--- config.mk ---
export PLATFORM = asap7
export DESIGN_NAME = inst_prefetch_queue
export DESIGN_NICKNAME = d
export VERILOG_FILES = /design/src/rtl/inst_prefetch_queue_pkg.sv /design/src/rtl/inst_prefetch_queue_fifo.sv /design/src/rtl/inst_prefetch_queue.sv
export SDC_FILE = /design/constraint.sdc
export NUM_CORES = 1
export LEC_CHECK = 0
export BUFFER_PORTS_ARGS = -buffer_cell BUFx2_ASAP7_75t_R
export CORE_MARGIN = 3
export CORE_UTILIZATION = 40
export CORNER = TC
export CTS_CLUSTER_DIAMETER = 20
export CTS_CLUSTER_SIZE = 25
export DETAILED_ROUTE_END_ITERATION = 8
export GPL_TIMING_DRIVEN = 0
export PLACE_DENSITY = 0.61
export SYNTH_ARGS = -nofsm -noshare
export SYNTH_HDL_FRONTEND = slang
export SYNTH_SLANG_ARGS = --single-unit
--- constraint.sdc ---
# times in ps, capacitances in fF
create_clock -name clk -period 610 [get_ports clk]
set_input_delay 61 -clock clk [delete_from_list [all_inputs] [get_ports clk]]
set_output_delay 61 -clock clk [all_outputs]
set_load 3 [all_outputs]
--- src/rtl/inst_prefetch_queue_pkg.sv ---
// rtl/inst_prefetch_queue_pkg.sv - shared constants and entry type for the instruction prefetch queue
package inst_prefetch_queue_pkg;

   localparam int INST_W = 32;
   localparam int PC_W   = 32;
   localparam int ENTRY_W = PC_W + INST_W;

   localparam logic [INST_W-1:0] NOP_INST = 32'h00000013;
   localparam logic [PC_W-1:0]   PC_STEP  = 32'd4;

   typedef struct packed {
      logic [PC_W-1:0]   pc;
      logic [INST_W-1:0] inst;
   } pq_entry_t;

endpackage

--- src/rtl/inst_prefetch_queue_fifo.sv ---
// rtl/inst_prefetch_queue_fifo.sv - in-order {pc, inst} FIFO; clear wins over push and pop
module prefetch_fifo
   import inst_prefetch_queue_pkg::*;
#(
   parameter int DEPTH = 4
) (
   input  logic                        clk,
   input  logic                        rst,
   input  logic                        push,
   input  logic [ENTRY_W-1:0]          push_entry,
   input  logic                        pop,
   input  logic                        clear,
   output logic [$clog2(DEPTH):0]      count,
   output logic [ENTRY_W-1:0]          head
);

   localparam int PTR_W = $clog2(DEPTH);
   localparam int CNT_W = PTR_W + 1;

   logic [ENTRY_W-1:0] mem [DEPTH];
   logic [PTR_W-1:0]   wr_ptr;
   logic [PTR_W-1:0]   rd_ptr;

   always_ff @(posedge clk or posedge rst) begin
      if (rst) begin
         wr_ptr <= '0;
         rd_ptr <= '0;
         count  <= '0;
      end else if (clear) begin
         wr_ptr <= '0;
         rd_ptr <= '0;
         count  <= '0;
      end else begin
         if (push) wr_ptr <= wr_ptr + 1'b1;
         if (pop)  rd_ptr <= rd_ptr + 1'b1;
         count <= count + CNT_W'(push) - CNT_W'(pop);
      end
   end

   // Storage needs no reset: count gates every read of it.
   always_ff @(posedge clk) begin
      if (push && !clear) mem[wr_ptr] <= push_entry;
   end

   assign head = mem[rd_ptr];

endmodule

--- src/rtl/inst_prefetch_queue.sv ---
// rtl/inst_prefetch_queue.sv - credit-limited instruction prefetch buffer feeding the IF/ID register
module inst_prefetch_queue
   import inst_prefetch_queue_pkg::*;
#(
   parameter int               DEPTH    = 4,
   parameter logic [PC_W-1:0]  RESET_PC = 32'h0
) (
   input  logic                     clk,
   input  logic                     rst,
   output logic                     imem_req,
   output logic [PC_W-1:0]          imem_addr,
   input  logic                     imem_gnt,
   input  logic                     imem_rvalid,
   input  logic [INST_W-1:0]        imem_rdata,
   input  logic                     redirect,
   input  logic [PC_W-1:0]          redirect_pc,
   input  logic                     halt,
   input  logic                     inst_ready,
   output logic                     inst_valid,
   output logic [INST_W-1:0]        inst,
   output logic [PC_W-1:0]          inst_pc,
   output logic [$clog2(DEPTH):0]   occupancy
);

   localparam int CNT_W = $clog2(DEPTH) + 1;

   logic [PC_W-1:0]    fetch_pc;
   logic [PC_W-1:0]    resp_pc;
   logic [CNT_W-1:0]   outstanding;
   logic [CNT_W-1:0]   discard;
   logic [CNT_W:0]     credit_sum;
   logic               gnt_fire;
   logic               rsp;
   logic               drop;
   logic               push;
   logic               pop;
   pq_entry_t          push_entry;
   pq_entry_t          head;
   logic [ENTRY_W-1:0] head_bits;

   // Queue slots plus in-flight requests never exceed DEPTH, so a response always has room.
   assign credit_sum = {1'b0, occupancy} + {1'b0, outstanding};
   assign imem_req   = !rst && !halt && !redirect && (credit_sum < (CNT_W+1)'(DEPTH));
   assign imem_addr  = fetch_pc;
   assign gnt_fire   = imem_req && imem_gnt;

   // A response with nothing outstanding is a memory-side protocol error and is ignored.
   assign rsp  = imem_rvalid && (outstanding != '0);
   assign drop = (discard != '0);
   assign push = rsp && !drop && !redirect;
   assign pop  = inst_ready && inst_valid && !redirect;

   assign push_entry.pc   = resp_pc;
   assign push_entry.inst = imem_rdata;

   always_ff @(posedge clk or posedge rst) begin
      if (rst) begin
         fetch_pc    <= RESET_PC;
         resp_pc     <= RESET_PC;
         outstanding <= '0;
         discard     <= '0;
      end else begin
         outstanding <= outstanding + CNT_W'(gnt_fire) - CNT_W'(rsp);
         if (redirect) begin
            fetch_pc <= redirect_pc;
            resp_pc  <= redirect_pc;
            discard  <= outstanding - CNT_W'(rsp);
         end else begin
            if (gnt_fire) fetch_pc <= fetch_pc + PC_STEP;
            if (rsp) begin
               if (drop) discard <= discard - 1'b1;
               else      resp_pc <= resp_pc + PC_STEP;
            end
         end
      end
   end

   prefetch_fifo #(.DEPTH(DEPTH)) u_fifo (
      .clk        (clk),
      .rst        (rst),
      .push       (push),
      .push_entry (push_entry),
      .pop        (pop),
      .clear      (redirect),
      .count      (occupancy),
      .head       (head_bits)
   );

   assign head       = pq_entry_t'(head_bits);
   assign inst_valid = (occupancy != '0);
   assign inst       = inst_valid ? head.inst : NOP_INST;
   assign inst_pc    = inst_valid ? head.pc : '0;

   ap_no_orphan_rvalid: assert property (@(posedge clk) disable iff (rst)
      !(imem_rvalid && outstanding == '0));

endmodule

# Yosys cells after proc, flatten, opt, wreduce, memory -nomap -nowiden
# Memory sizes are Yosys's and may differ from the RTL's.
# Index checks and enable logic that the tools add are counted.
[classes]
addsub = 11
n_lt_le_gt_ge = 1
eq_ne = 1
muxes = 17
n_reduce_logical = 24
[ops]
columns = ["operator", "n"]
rows = [
  ["two-way mux 32 bit", 7],
  ["adder 32 x 3 -> 32 bit, second input constant", 2],
  ["two-way mux 3 bit", 4],
  ["logical AND 1 bit", 10],
  ["nonzero test 2 bit", 5],
  ["nonzero test 3 bit", 3],
  ["subtractor 3 x 1 -> 3 bit", 3],
  ["two-way mux 2 bit", 4],
  ["adder 3 x 1 -> 3 bit", 2],
  ["adder 2 x 1 -> 2 bit, second input constant", 2],
  ["adder 3 x 3 -> 4 bit", 1],
  ["zero test 1 bit", 4],
  ["less-than comparator 4 x 3 -> 1 bit, second input constant", 1],
  ["AND reduction 2 bit", 2],
  ["subtractor 3 x 1 -> 3 bit, second input constant", 1],
  ["two-way mux 1 bit", 2],
  ["inequality test 2 bit, second input constant", 1],
]
[word_totals]
regBits = 77
ramBits = 256
input_bits = 71
mem_count = 1
[mem_list]
columns = ["memory", "words", "width", "read_ports", "rd_clocked_by_memory_dff", "write_ports", "line", "source"]
rows = [
  ["u_fifo.mem", 4, 64, 1, 0, 1, "inst_prefetch_queue_fifo.sv:20", "logic [ENTRY_W-1:0] mem [DEPTH];"],
]

# Longest topological paths before layout
# Gate-level depths: netlist of the first run.
[depth]
word_depth = 7
ltp_mapped = 10
mapped_depth_nobuf = 9

# Cells and area by module
# From an unflattened synthesis of the first run, not the netlist that was laid out.
[hier_totals]
cells_unflattened = 2136
area_unflattened_um2 = 265.341
[by_module_without_submodules]
columns = ["module", "n_inst", "cells_each", "area_each_um2", "seq_area_each_um2"]
rows = [
  ["prefetch_fifo", 1, 1568, 193.681, 77.303],
  ["inst_prefetch_queue", 1, 568, 71.661, 25.777],
]

# Worst setup path after synthesis of the first run
# OpenSTA, ideal clock, no wires.
[synth_timing]
path_kind = "reg2reg"
from = "register u_fifo.count[0]"
to = "register u_fifo.count[2]"
arrival_ps = 322.8
path_slack_ps = 268.4
path_stages_with_launch = 10
synth_period_minus_slack_ps = 341.6
cell_sequence = "DFFASRHQNx1 > AND3x1 > INVx1 > NAND2x1 > OA21x2 > OAI21x1 > FAx1 > XNOR2x2 > XNOR2x2 > AND2x2"
[synth_via]
elab_chain_len = 5
[synth_lines]
columns = ["item", "line", "source"]
rows = [
  ["start: declaration", "inst_prefetch_queue_fifo.sv:13", "output logic [$clog2(DEPTH):0] count,"],
  ["start signal: assignment", "inst_prefetch_queue_fifo.sv:36", "count <= count + CNT_W'(push) - CNT_W'(pop);"],
  ["parallel branches: the longest is 3 deep, another holds adder 3 x 1 -> 3 bit", "n/a", ""],
  ["subtractor 3 x 1 -> 3 bit (*)", "inst_prefetch_queue_fifo.sv:36", ""],
  ["two-way mux 3 bit (*)", "inst_prefetch_queue_fifo.sv:29", "end else if (clear) begin"],
]
# Every way passes the cells marked *.
# A chain may end at the register's enable or synchronous reset.

# Worst setup path in the final report of the first run
[layout_timing]
from = "register u_fifo.count[0]"
to = "output inst_pc[16]"
[layout_via]
elab_chain_len = 2
[layout_lines]
columns = ["item", "line", "source"]
rows = [
  ["nonzero test 3 bit", "inst_prefetch_queue.sv:90", "assign inst_valid = (occupancy != '0);"],
  ["two-way mux 32 bit", "inst_prefetch_queue.sv:92", "assign inst_pc = inst_valid ? head.pc : '0;"],
  ["end: declaration", "inst_prefetch_queue.sv:21", "output logic [PC_W-1:0] inst_pc,"],
]
# Every way passes these cells.

==> impl_metrics.ini, run 1 <==
[synthesis]
yosysUniqueCellTypes = 39
synth-main-ff-cell = DFFHQNx1
ys.warnings.count = 1
ys_ff_latch = 331
synth_cells = 1849
seq_area_frac_synth = 0.430
synth_area_um2 = 240
synth_top_area_frac = 0.311
yosysMostFrequentCell = DFFHQNx1
synth_area_leaders = DFFHQNx1, DFFASRHQNx1, NAND2x1
synth_top_area_cell = DFFHQNx1
postSynthAreaPerCell_um2 = 0.130
async_flop_share = 0.227
synthTopCellsByCount = DFFHQNx1, NAND2x1, INVx1

[clock_network]
numCtsBuffers = 17
clkTransAtPathRegs_ps = 23
htreeDepth = 1
cts_root_buf = BUFx8
cts-resized-gates = 0
clock_path_buffers = 3
cts.sinks = 331
insertion_delay_ps = 90
cts_hold_buf = 42
postCtsSetupRepairBufs = 0
tritoncts = done

[sta]
slew_headroom = 0.594
skew_ps = 8.86
whs_ps = 3.27
finalCritPeriodShare = 0.747
fmax_mhz = 2200
setup_viol = 0
finalMaxSlewViolations = 0
finalHoldViolations = 0
fin_tns_setup_ps = 0
fin_crit_ps = 456
tightest_slew_ps = 130
rsz0062_at_grt = no

[grt]
grt_pass1_wl_um = 9330
grtUsageTotal = 0.0788
grt_pass1_vias = 15874
overflow = 0
grt_max_degree = 42

[worst_setup_path]
endpoint_kind = output port
r2r_cells = 9
r2r-end = u_fifo.count[2]
arrival_ps = 395
cp_data_required_time_ps = 549
crit_fanout = 10
r2r_start = u_fifo.count[0]
crit_type = reg2out
r2r_slack_ps = 196
cp-start-kind = flip-flop

[floorplan]
die_w_um = 30.5
io-pin-count = 172
die_h_um = 30.5
rows = 89
dieArea_um2 = 929
initial_core_util = 0.409
core_area_um2 = 587

[power_and_ir_drop]
ir_drop_v = 0.00270
p_leak_nw = 246
cellPowerDensity_nw_per_um2 = 8680

[drt]
drc_errors = 0
ant_nets = 0
via_per_inst = 7.46
wl_um = 6320
via_count = 17479
drtIter0Drc = 417
post_drt_wl_per_cell_um = 2.70
first_pass_iters = 4

[placement]
place_congestion = 0.564
dpl.hpwl_um = 4740
postPlaceCellArea_um2 = 261
placedCellCount = 2272
port-buffer-count = 170

[final_layout]
final_area_um2 = 270
fillers = 3042
area_delta_synth_final_pct = 12.8
n_antenna_cell = 0
final_cells = 2343
drive_gt1_frac = 0.405
nets = 2232

[flow_run]
cap_viol_max_count = 0

[worst_hold_path]
hp-class = in2reg
hold_depth = 3
worstHoldStart = redirect_pc[8]
hold-path-endpoint = imem_addr[8]

[status]
status = completed
logic make-up (layout without fill, tap and decap cells):
| family | after synthesis | in the layout | synth area share |
|---|---|---|---|
| simple gates | 574 | 574 | 0.215 |
| buf+inv | 342 | 584 | 0.0830 |
| fa+ha+maj | 3 | 3 | 0.00225 |
| xor+xnor | 32 | 32 | 0.0214 |
| compound gates | 566 | 566 | 0.248 |
| other cells | 1 | 75 | 0.000183 |
| flops | 331 | 331 | 0.430 |
sequential cells by signal, summed over array words and instances (netlist names):
signal,cells
u_fifo.count,3
u_fifo.rd_ptr,2
outstanding,3
resp_pc,31
u_fifo.wr_ptr,2
imem_addr,31
u_fifo.mem,256
discard,3
where the power goes:
group	leakage [nW]	internal, mW	switching, mW
clock network	8.91	0.189	0.223
logic	167	0.490	0.507
registers	69.3	0.839	0.0967
critical path: stages (launching register included):
cell         delay, ps
DFFASRHQNx1         83
AND3x1              40
INVx1               62
BUFx2               54
OA21x2              32
BUFx2               25
metal layers:
| metal | up-vias | track usage | wire length (um) |
|---|---|---|---|
| M1 | 6684 | - | - |
| M2 | 9736 | 0.182 | 2530 |
| M3 | 949 | 0.155 | 2930 |
| M4 | 110 | 0.0331 | 710 |
| M5 | 0 | 0.0124 | 155 |
| M6 | 0 | 0 | 0 |
| M7 | - | 0 | 0 |
per-stage QoR:
step | util | power [mW] | worst slack (ps)
2_1_floorplan | - | 1.71 | 268
3_3_place_gp | 0.444 | 1.95 | 204
3_5_place_dp | 0.445 | 1.96 | 199
4_1_cts | 0.460 | 2.37 | 155
5_1_grt | 0.461 | 2.43 | 137
6_report | 0.461 | 2.35 | 154
area by class of cell:
| class | count | area (um^2) | share of cell area |
|---|---|---|---|
| inverter | 188 | 8.27 | 0.0306 |
| timing repair buffer | 217 | 16.2 | 0.0599 |
| multi-input combinational | 1175 | 117 | 0.431 |
| tap | 178 | 5.19 | 0.0192 |
| buffer | 154 | 11.6 | 0.0431 |
| clock inverter | 2 | 0.583 | 0.00216 |
| sequential | 331 | 103 | 0.381 |
| clock buffer | 23 | 5.45 | 0.0202 |
| tie | 75 | 3.28 | 0.0121 |
layout by cell type, fill, tap and decap left out, drive strengths merged:
master     instances
AND2             139
AND3              18
AND4               8
AND5               5
AO21             184
AO22               5
AO221             11
AO222              1
AO31               1
AO32              10
AOI21             49
AOI211             2
AOI22              1
BUF              394
CKINVDC            1
DFFASRHQN         75
DFFHQN           256
FA                 2
INV              189
MAJ                1
NAND2            222
NAND3              2
NOR2              82
NOR3               5
OA21             151
OA211            136
OA31               2
OAI21             13
OR2               14
OR3               45
OR4               27
OR5                7
TIEHI             75
XNOR2             17
XOR2              15
how the worst max path moves through the flow:
stage | from | to | slack [ps] | cells after the start
finish | u_fifo.count[0] | inst_pc[16] | 154 | 5
detailed placement | u_fifo.count[0] | u_fifo.count[2] | 199 | 9
global placement | u_fifo.count[0] | u_fifo.count[2] | 204 | 9
CTS | u_fifo.count[0] | inst_pc[2] | 155 | 5
global route | u_fifo.count[0] | inst_pc[2] | 137 | 5
floorplan | u_fifo.count[0] | u_fifo.count[2] | 268 | 9
Power figures use the tool's default switching activity.
==> run 2: changes to the inputs <==
Settings changed: PLACE_DENSITY 0.61 to 0.64.
Clock period 610 ps to 390 ps, I/O delays scaled along.
==> impl_metrics.ini, run 2 (synthesis results as in run 1) <==
[placement]
port-buffer-count = 170
place_congestion = 0.585
dpl.hpwl_um = 4750

[drt]
via_per_inst = 7.40
wl_um = 6480
drtIter0Drc = 441
drc_errors = 0
ant_nets = 0
first_pass_iters = 4
via_count = 17974
post_drt_wl_per_cell_um = 2.67

[floorplan]
initial_core_util = 0.409
die_h_um = 30.5
die_w_um = 30.5
dieArea_um2 = 929
core_area_um2 = 587
rows = 89
io-pin-count = 172

[worst_hold_path]
hp-class = in2reg

[clock_network]
insertion_delay_ps = 91
numCtsBuffers = 17
cts.sinks = 331
tritoncts = done
clkTransAtPathRegs_ps = 23
cts_root_buf = BUFx8
clock_path_buffers = 3
htreeDepth = 1

[grt]
grt_pass1_wl_um = 9570
grtUsageTotal = 0.0805
overflow = 0
grt_max_degree = 43
grt_pass1_vias = 16311

[power_and_ir_drop]
p_leak_nw = 255
cellPowerDensity_nw_per_um2 = 13400
ir_drop_v = 0.00429

[final_layout]
largest_reg_flops = 256
final_cell_mix = BUFx2, DFFHQNx1, NAND2x1
nets = 2318
fillers = 3008
drive_gt1_frac = 0.429
area_delta_synth_final_pct = 15.8
utilization = 0.473
regMostFlops = u_fifo.mem
layout_commonest_cell = BUFx2
n_antenna_cell = 0

[worst_setup_path]
path_buf_inv = 3
cpMostUsedCell = BUFx2
crit_chain = BUFx2, BUFx2, OA211x2, OA21x2, BUFx2
slowest_stage = DFFASRHQNx1
cpPeakStageDelay_ps = 69
r2r_slack_ps = 19
cp_data_required_time_ps = 351
crit_family = buffers and inverters
crit_type = reg2out
arrival_ps = 339
crit_fanout = 10
endpoint_kind = output port
cp-start-kind = flip-flop

[sta]
skew_ps = 10.5
tightest_slew_ps = 146
whs_ps = 3.42
slew_headroom = 0.543
setup_viol = 0
finalHoldViolations = 0
fin_crit_ps = 378
fmax_mhz = 2640
rsz0062_at_grt = no
finalMaxSlewViolations = 0
fin_tns_setup_ps = 0
finalCritPeriodShare = 0.970

[status]
status = completed

[flow_run]
cap_viol_max_count = 0
==> run 2: changes by cell type in the layout (fill, tap and decap cells not counted), sizes merged <==
cell	previous run	this run
BUF	394	480
==> run 2: through the flow <==
stage	setup WS (ps)	instance area (um^2)	total power, mW	cells
3_3_place_gp	-25.7	260	3.06	2271
3_5_place_dp	-28.8	261	3.07	2272
4_1_cts	-0.765	276	3.73	2414
2_1_floorplan	48.4	243	2.67	1923
6_report	11.6	277	3.72	2429
5_1_grt	0.489	277	3.84	2429
==> run 2: final timing paths <==
| path | from | to | cells after the start |
|---|---|---|---|
| min reg2reg | u_fifo.mem[2][45] | u_fifo.mem[2][45] | 1 |
| min in group asynchronous | rst | discard[2] | 4 |
| max reg2reg | discard[2] | u_fifo.mem[1][57] | 9 |
| max in group asynchronous | rst | resp_pc[0] | 5 |
| max | u_fifo.rd_ptr[1] | inst_pc[16] | 5 |
| min | redirect_pc[14] | resp_pc[14] | 5 |
==> run 2: final cells by class <==
class,instances,area [um^2],share of cell area
multi-input combinational,1175,117,0.420
sequential,331,103,0.372
timing repair buffer,303,22.4,0.0808
buffer,154,12.5,0.0451
inverter,188,8.31,0.0300
clock buffer,23,5.45,0.0197
tap,178,5.19,0.0187
tie,75,3.28,0.0118
clock inverter,2,0.583,0.00210
==> run 2: worst register-to-register path, delay by kind of cell, from the launching register on <==
| family | cells | stage delay (ps) |
|---|---|---|
| AO/OA/AOI/OAI | 1 | 19 |
| flip-flops | 1 | 74 |
| AND/OR/NAND/NOR | 4 | 132 |
| buffers and inverters | 4 | 135 |
==> run 2: layer usage <==
layer | vias up | global-route usage | routed length [um]
M7 | - | 0 | 0
M6 | 0 | 0 | 0
M5 | 0 | 0.0116 | 153
M4 | 106 | 0.0286 | 721
M3 | 1035 | 0.162 | 3050
M2 | 9977 | 0.187 | 2550
M1 | 6856 | - | -
==> run 2: where the power goes <==
group          leakage [nW]  switching, mW  internal [mW]  total [mW]
clock                  8.91          0.347          0.296       0.643
sequential             69.3          0.146           1.31        1.46
combinational           176          0.818          0.801        1.62
total                   255           1.31           2.41        3.72
==> run 2: what timing repair did <==
action | in CTS | in global routing
endpoints found under the setup margin | 64 | 77
resized for setup | 22 | 22
setup buffers | 1 | 4
hold buffers | 116 | 11
endpoints found under the hold margin | 232 | 16
==> run 3: changes to the inputs <==
--- a/config.mk
+++ b/config.mk
@@ -8,2 +8,3 @@
 export BUFFER_PORTS_ARGS = -buffer_cell BUFx2_ASAP7_75t_R
+export CORE_ASPECT_RATIO = 1.4
 export CORE_MARGIN = 3
--- a/constraint.sdc
+++ b/constraint.sdc
@@ -4,2 +4,2 @@
 set_output_delay 39 -clock clk [all_outputs]
-set_load 3 [all_outputs]
+set_load 2 [all_outputs]
==> impl_metrics.ini, run 3 (synthesis results as in run 1) <==
[status]
status = completed

[floorplan]
core_area_um2 = 590
die_h_um = 35.0
dieArea_um2 = 933
io-pin-count = 172
die_w_um = 26.7
rows = 106
initial_core_util = 0.406

[sta]
finalHoldViolations = 0
tightest_slew_ps = 100
fin_crit_ps = 379
skew_ps = 8.03
rsz0062_at_grt = no
finalMaxSlewViolations = 0
whs_ps = 3.80
finalCritPeriodShare = 0.972
fmax_mhz = 2640
slew_headroom = 0.688
setup_ws_ps = 10.9
setup_viol = 0
fin_tns_setup_ps = 0

[worst_setup_path]
slowest_stage = DFFASRHQNx1
r2r-end = u_fifo.mem[1][48]
crit_type = reg2out
cpPeakStageDelay_ps = 64
path_buf_inv = 3
crit_chain = INVx1, BUFx2, OA211x2, OA21x2, BUFx2
cpMostUsedCell = BUFx2
arrival_ps = 340
crit_family = buffers and inverters
cp-start-kind = flip-flop
cp_data_required_time_ps = 351
crit_fanout = 10
endpoint_kind = output port
r2r_start = outstanding[1]
r2r_cells = 8
r2r_slack_ps = 13

[clock_network]
tritoncts = done
cts.sinks = 331
cts_root_buf = BUFx8
clkTransAtPathRegs_ps = 19
htreeDepth = 1
clock_path_buffers = 3
numCtsBuffers = 17
insertion_delay_ps = 88

[power_and_ir_drop]
p_sw_frac = 0.340
ir_drop_v = 0.00606
p_sw_mw = 1.24
cellPowerDensity_nw_per_um2 = 13100
combinationalPowerShare = 0.422
p_int_mw = 2.40
seq_power_share = 0.402
p_leak_nw = 254
power.share.clock = 0.177

[flow_run]
cap_viol_max_count = 0

[drt]
wl_m4_um = 728
ant_nets = 0
drc_errors = 0
first_pass_iters = 5
drtIter0Drc = 356
via_count = 17922
route.m3.wl_um = 3190
post_drt_wl_per_cell_um = 2.60
via_per_inst = 7.32
drt-m2-wl_um = 2340
wl_um = 6380

[grt]
grt_max_degree = 27
overflow = 0
grt_pass1_vias = 16454
grt_pass1_wl_um = 9450
grtUsageTotal = 0.0790

[final_layout]
final_area_um2 = 278
layout_commonest_cell = BUFx2
nets = 2303
final_cell_mix = BUFx2, DFFHQNx1, NAND2x1
area_delta_synth_final_pct = 15.8
regMostFlops = u_fifo.mem
largest_reg_flops = 256
n_antenna_cell = 0
fillers = 3015
drive_gt1_frac = 0.425

[placement]
port-buffer-count = 170
place_congestion = 0.573
postPlaceCellArea_um2 = 262
dpl.hpwl_um = 4770
place_ws_ps = -15.8

[worst_hold_path]
hold-path-endpoint = u_fifo.rd_ptr[0]
worstHoldStart = inst_ready
hp-class = in2reg
hold_depth = 4
## run 3: layer usage
metal / track usage / up-vias / share of wire
M1: - / 6827 / -
M2: 0.171 / 10021 / 0.37
M3: 0.168 / 970 / 0.50
M4: 0.0297 / 102 / 0.11
M5: 0.0117 / 2 / 0.019
M6: 0 / 0 / 0.00078
M7: 0 / - / 0
## run 3: final cells by class
class,count,area (um^2),share of cell area
tie,75,3.28,0.0118
clock inverter,1,0.437,0.00158
clock buffer,25,5.60,0.0202
multi-input combinational,1175,117,0.420
sequential,331,103,0.371
buffer,154,12.5,0.0450
inverter,188,8.28,0.0298
timing repair buffer,288,21.6,0.0777
tap,212,6.18,0.0223
## run 3: how the worst max path moves through the flow
stage,from,endpoint,slack [ps],cells after the start
2_1_floorplan,u_fifo.count[0],u_fifo.count[2],49,9
3_3_place_gp,u_fifo.count[0],u_fifo.count[2],-15,9
3_5_place_dp,u_fifo.count[0],u_fifo.count[2],-16,9
4_1_cts,u_fifo.rd_ptr[0],inst_pc[30],1,6
5_1_grt,u_fifo.rd_ptr[1],inst_pc[12],1,5
6_report,u_fifo.rd_ptr[1],inst_pc[30],11,5
## run 3: power groups by stage
stage | clock, mW | combinational (mW) | sequential, mW
6_report | 0.645 | 1.54 | 1.46
5_1_grt | 0.677 | 1.62 | 1.47
4_1_cts | 0.649 | 1.55 | 1.47
3_5_place_dp | 0 | 1.51 | 1.50
3_3_place_gp | 0 | 1.50 | 1.50
2_1_floorplan | 0 | 1.13 | 1.48
## run 3: worst min-delay path: cells and delay by family
kind          cells  cell delay [ps]
buf+inv           1               17
simple gates      3               50
## run 3: timing repair
item                                   in CTS  in global routing
setup buffers                               1                  0
gates resized for setup                    24                 19
hold buffers                              112                  2
endpoints found under the hold margin     207                  2
setup endpoints to repair                  65                 59
## run 3: per-stage QoR
stage,cells,power [mW],util
floorplan,1923,2.61,-
global placement,2305,2.99,0.443
detailed placement,2308,3.01,0.444
CTS,2447,3.66,0.469
global route,2449,3.77,0.470
finish,2449,3.65,0.470
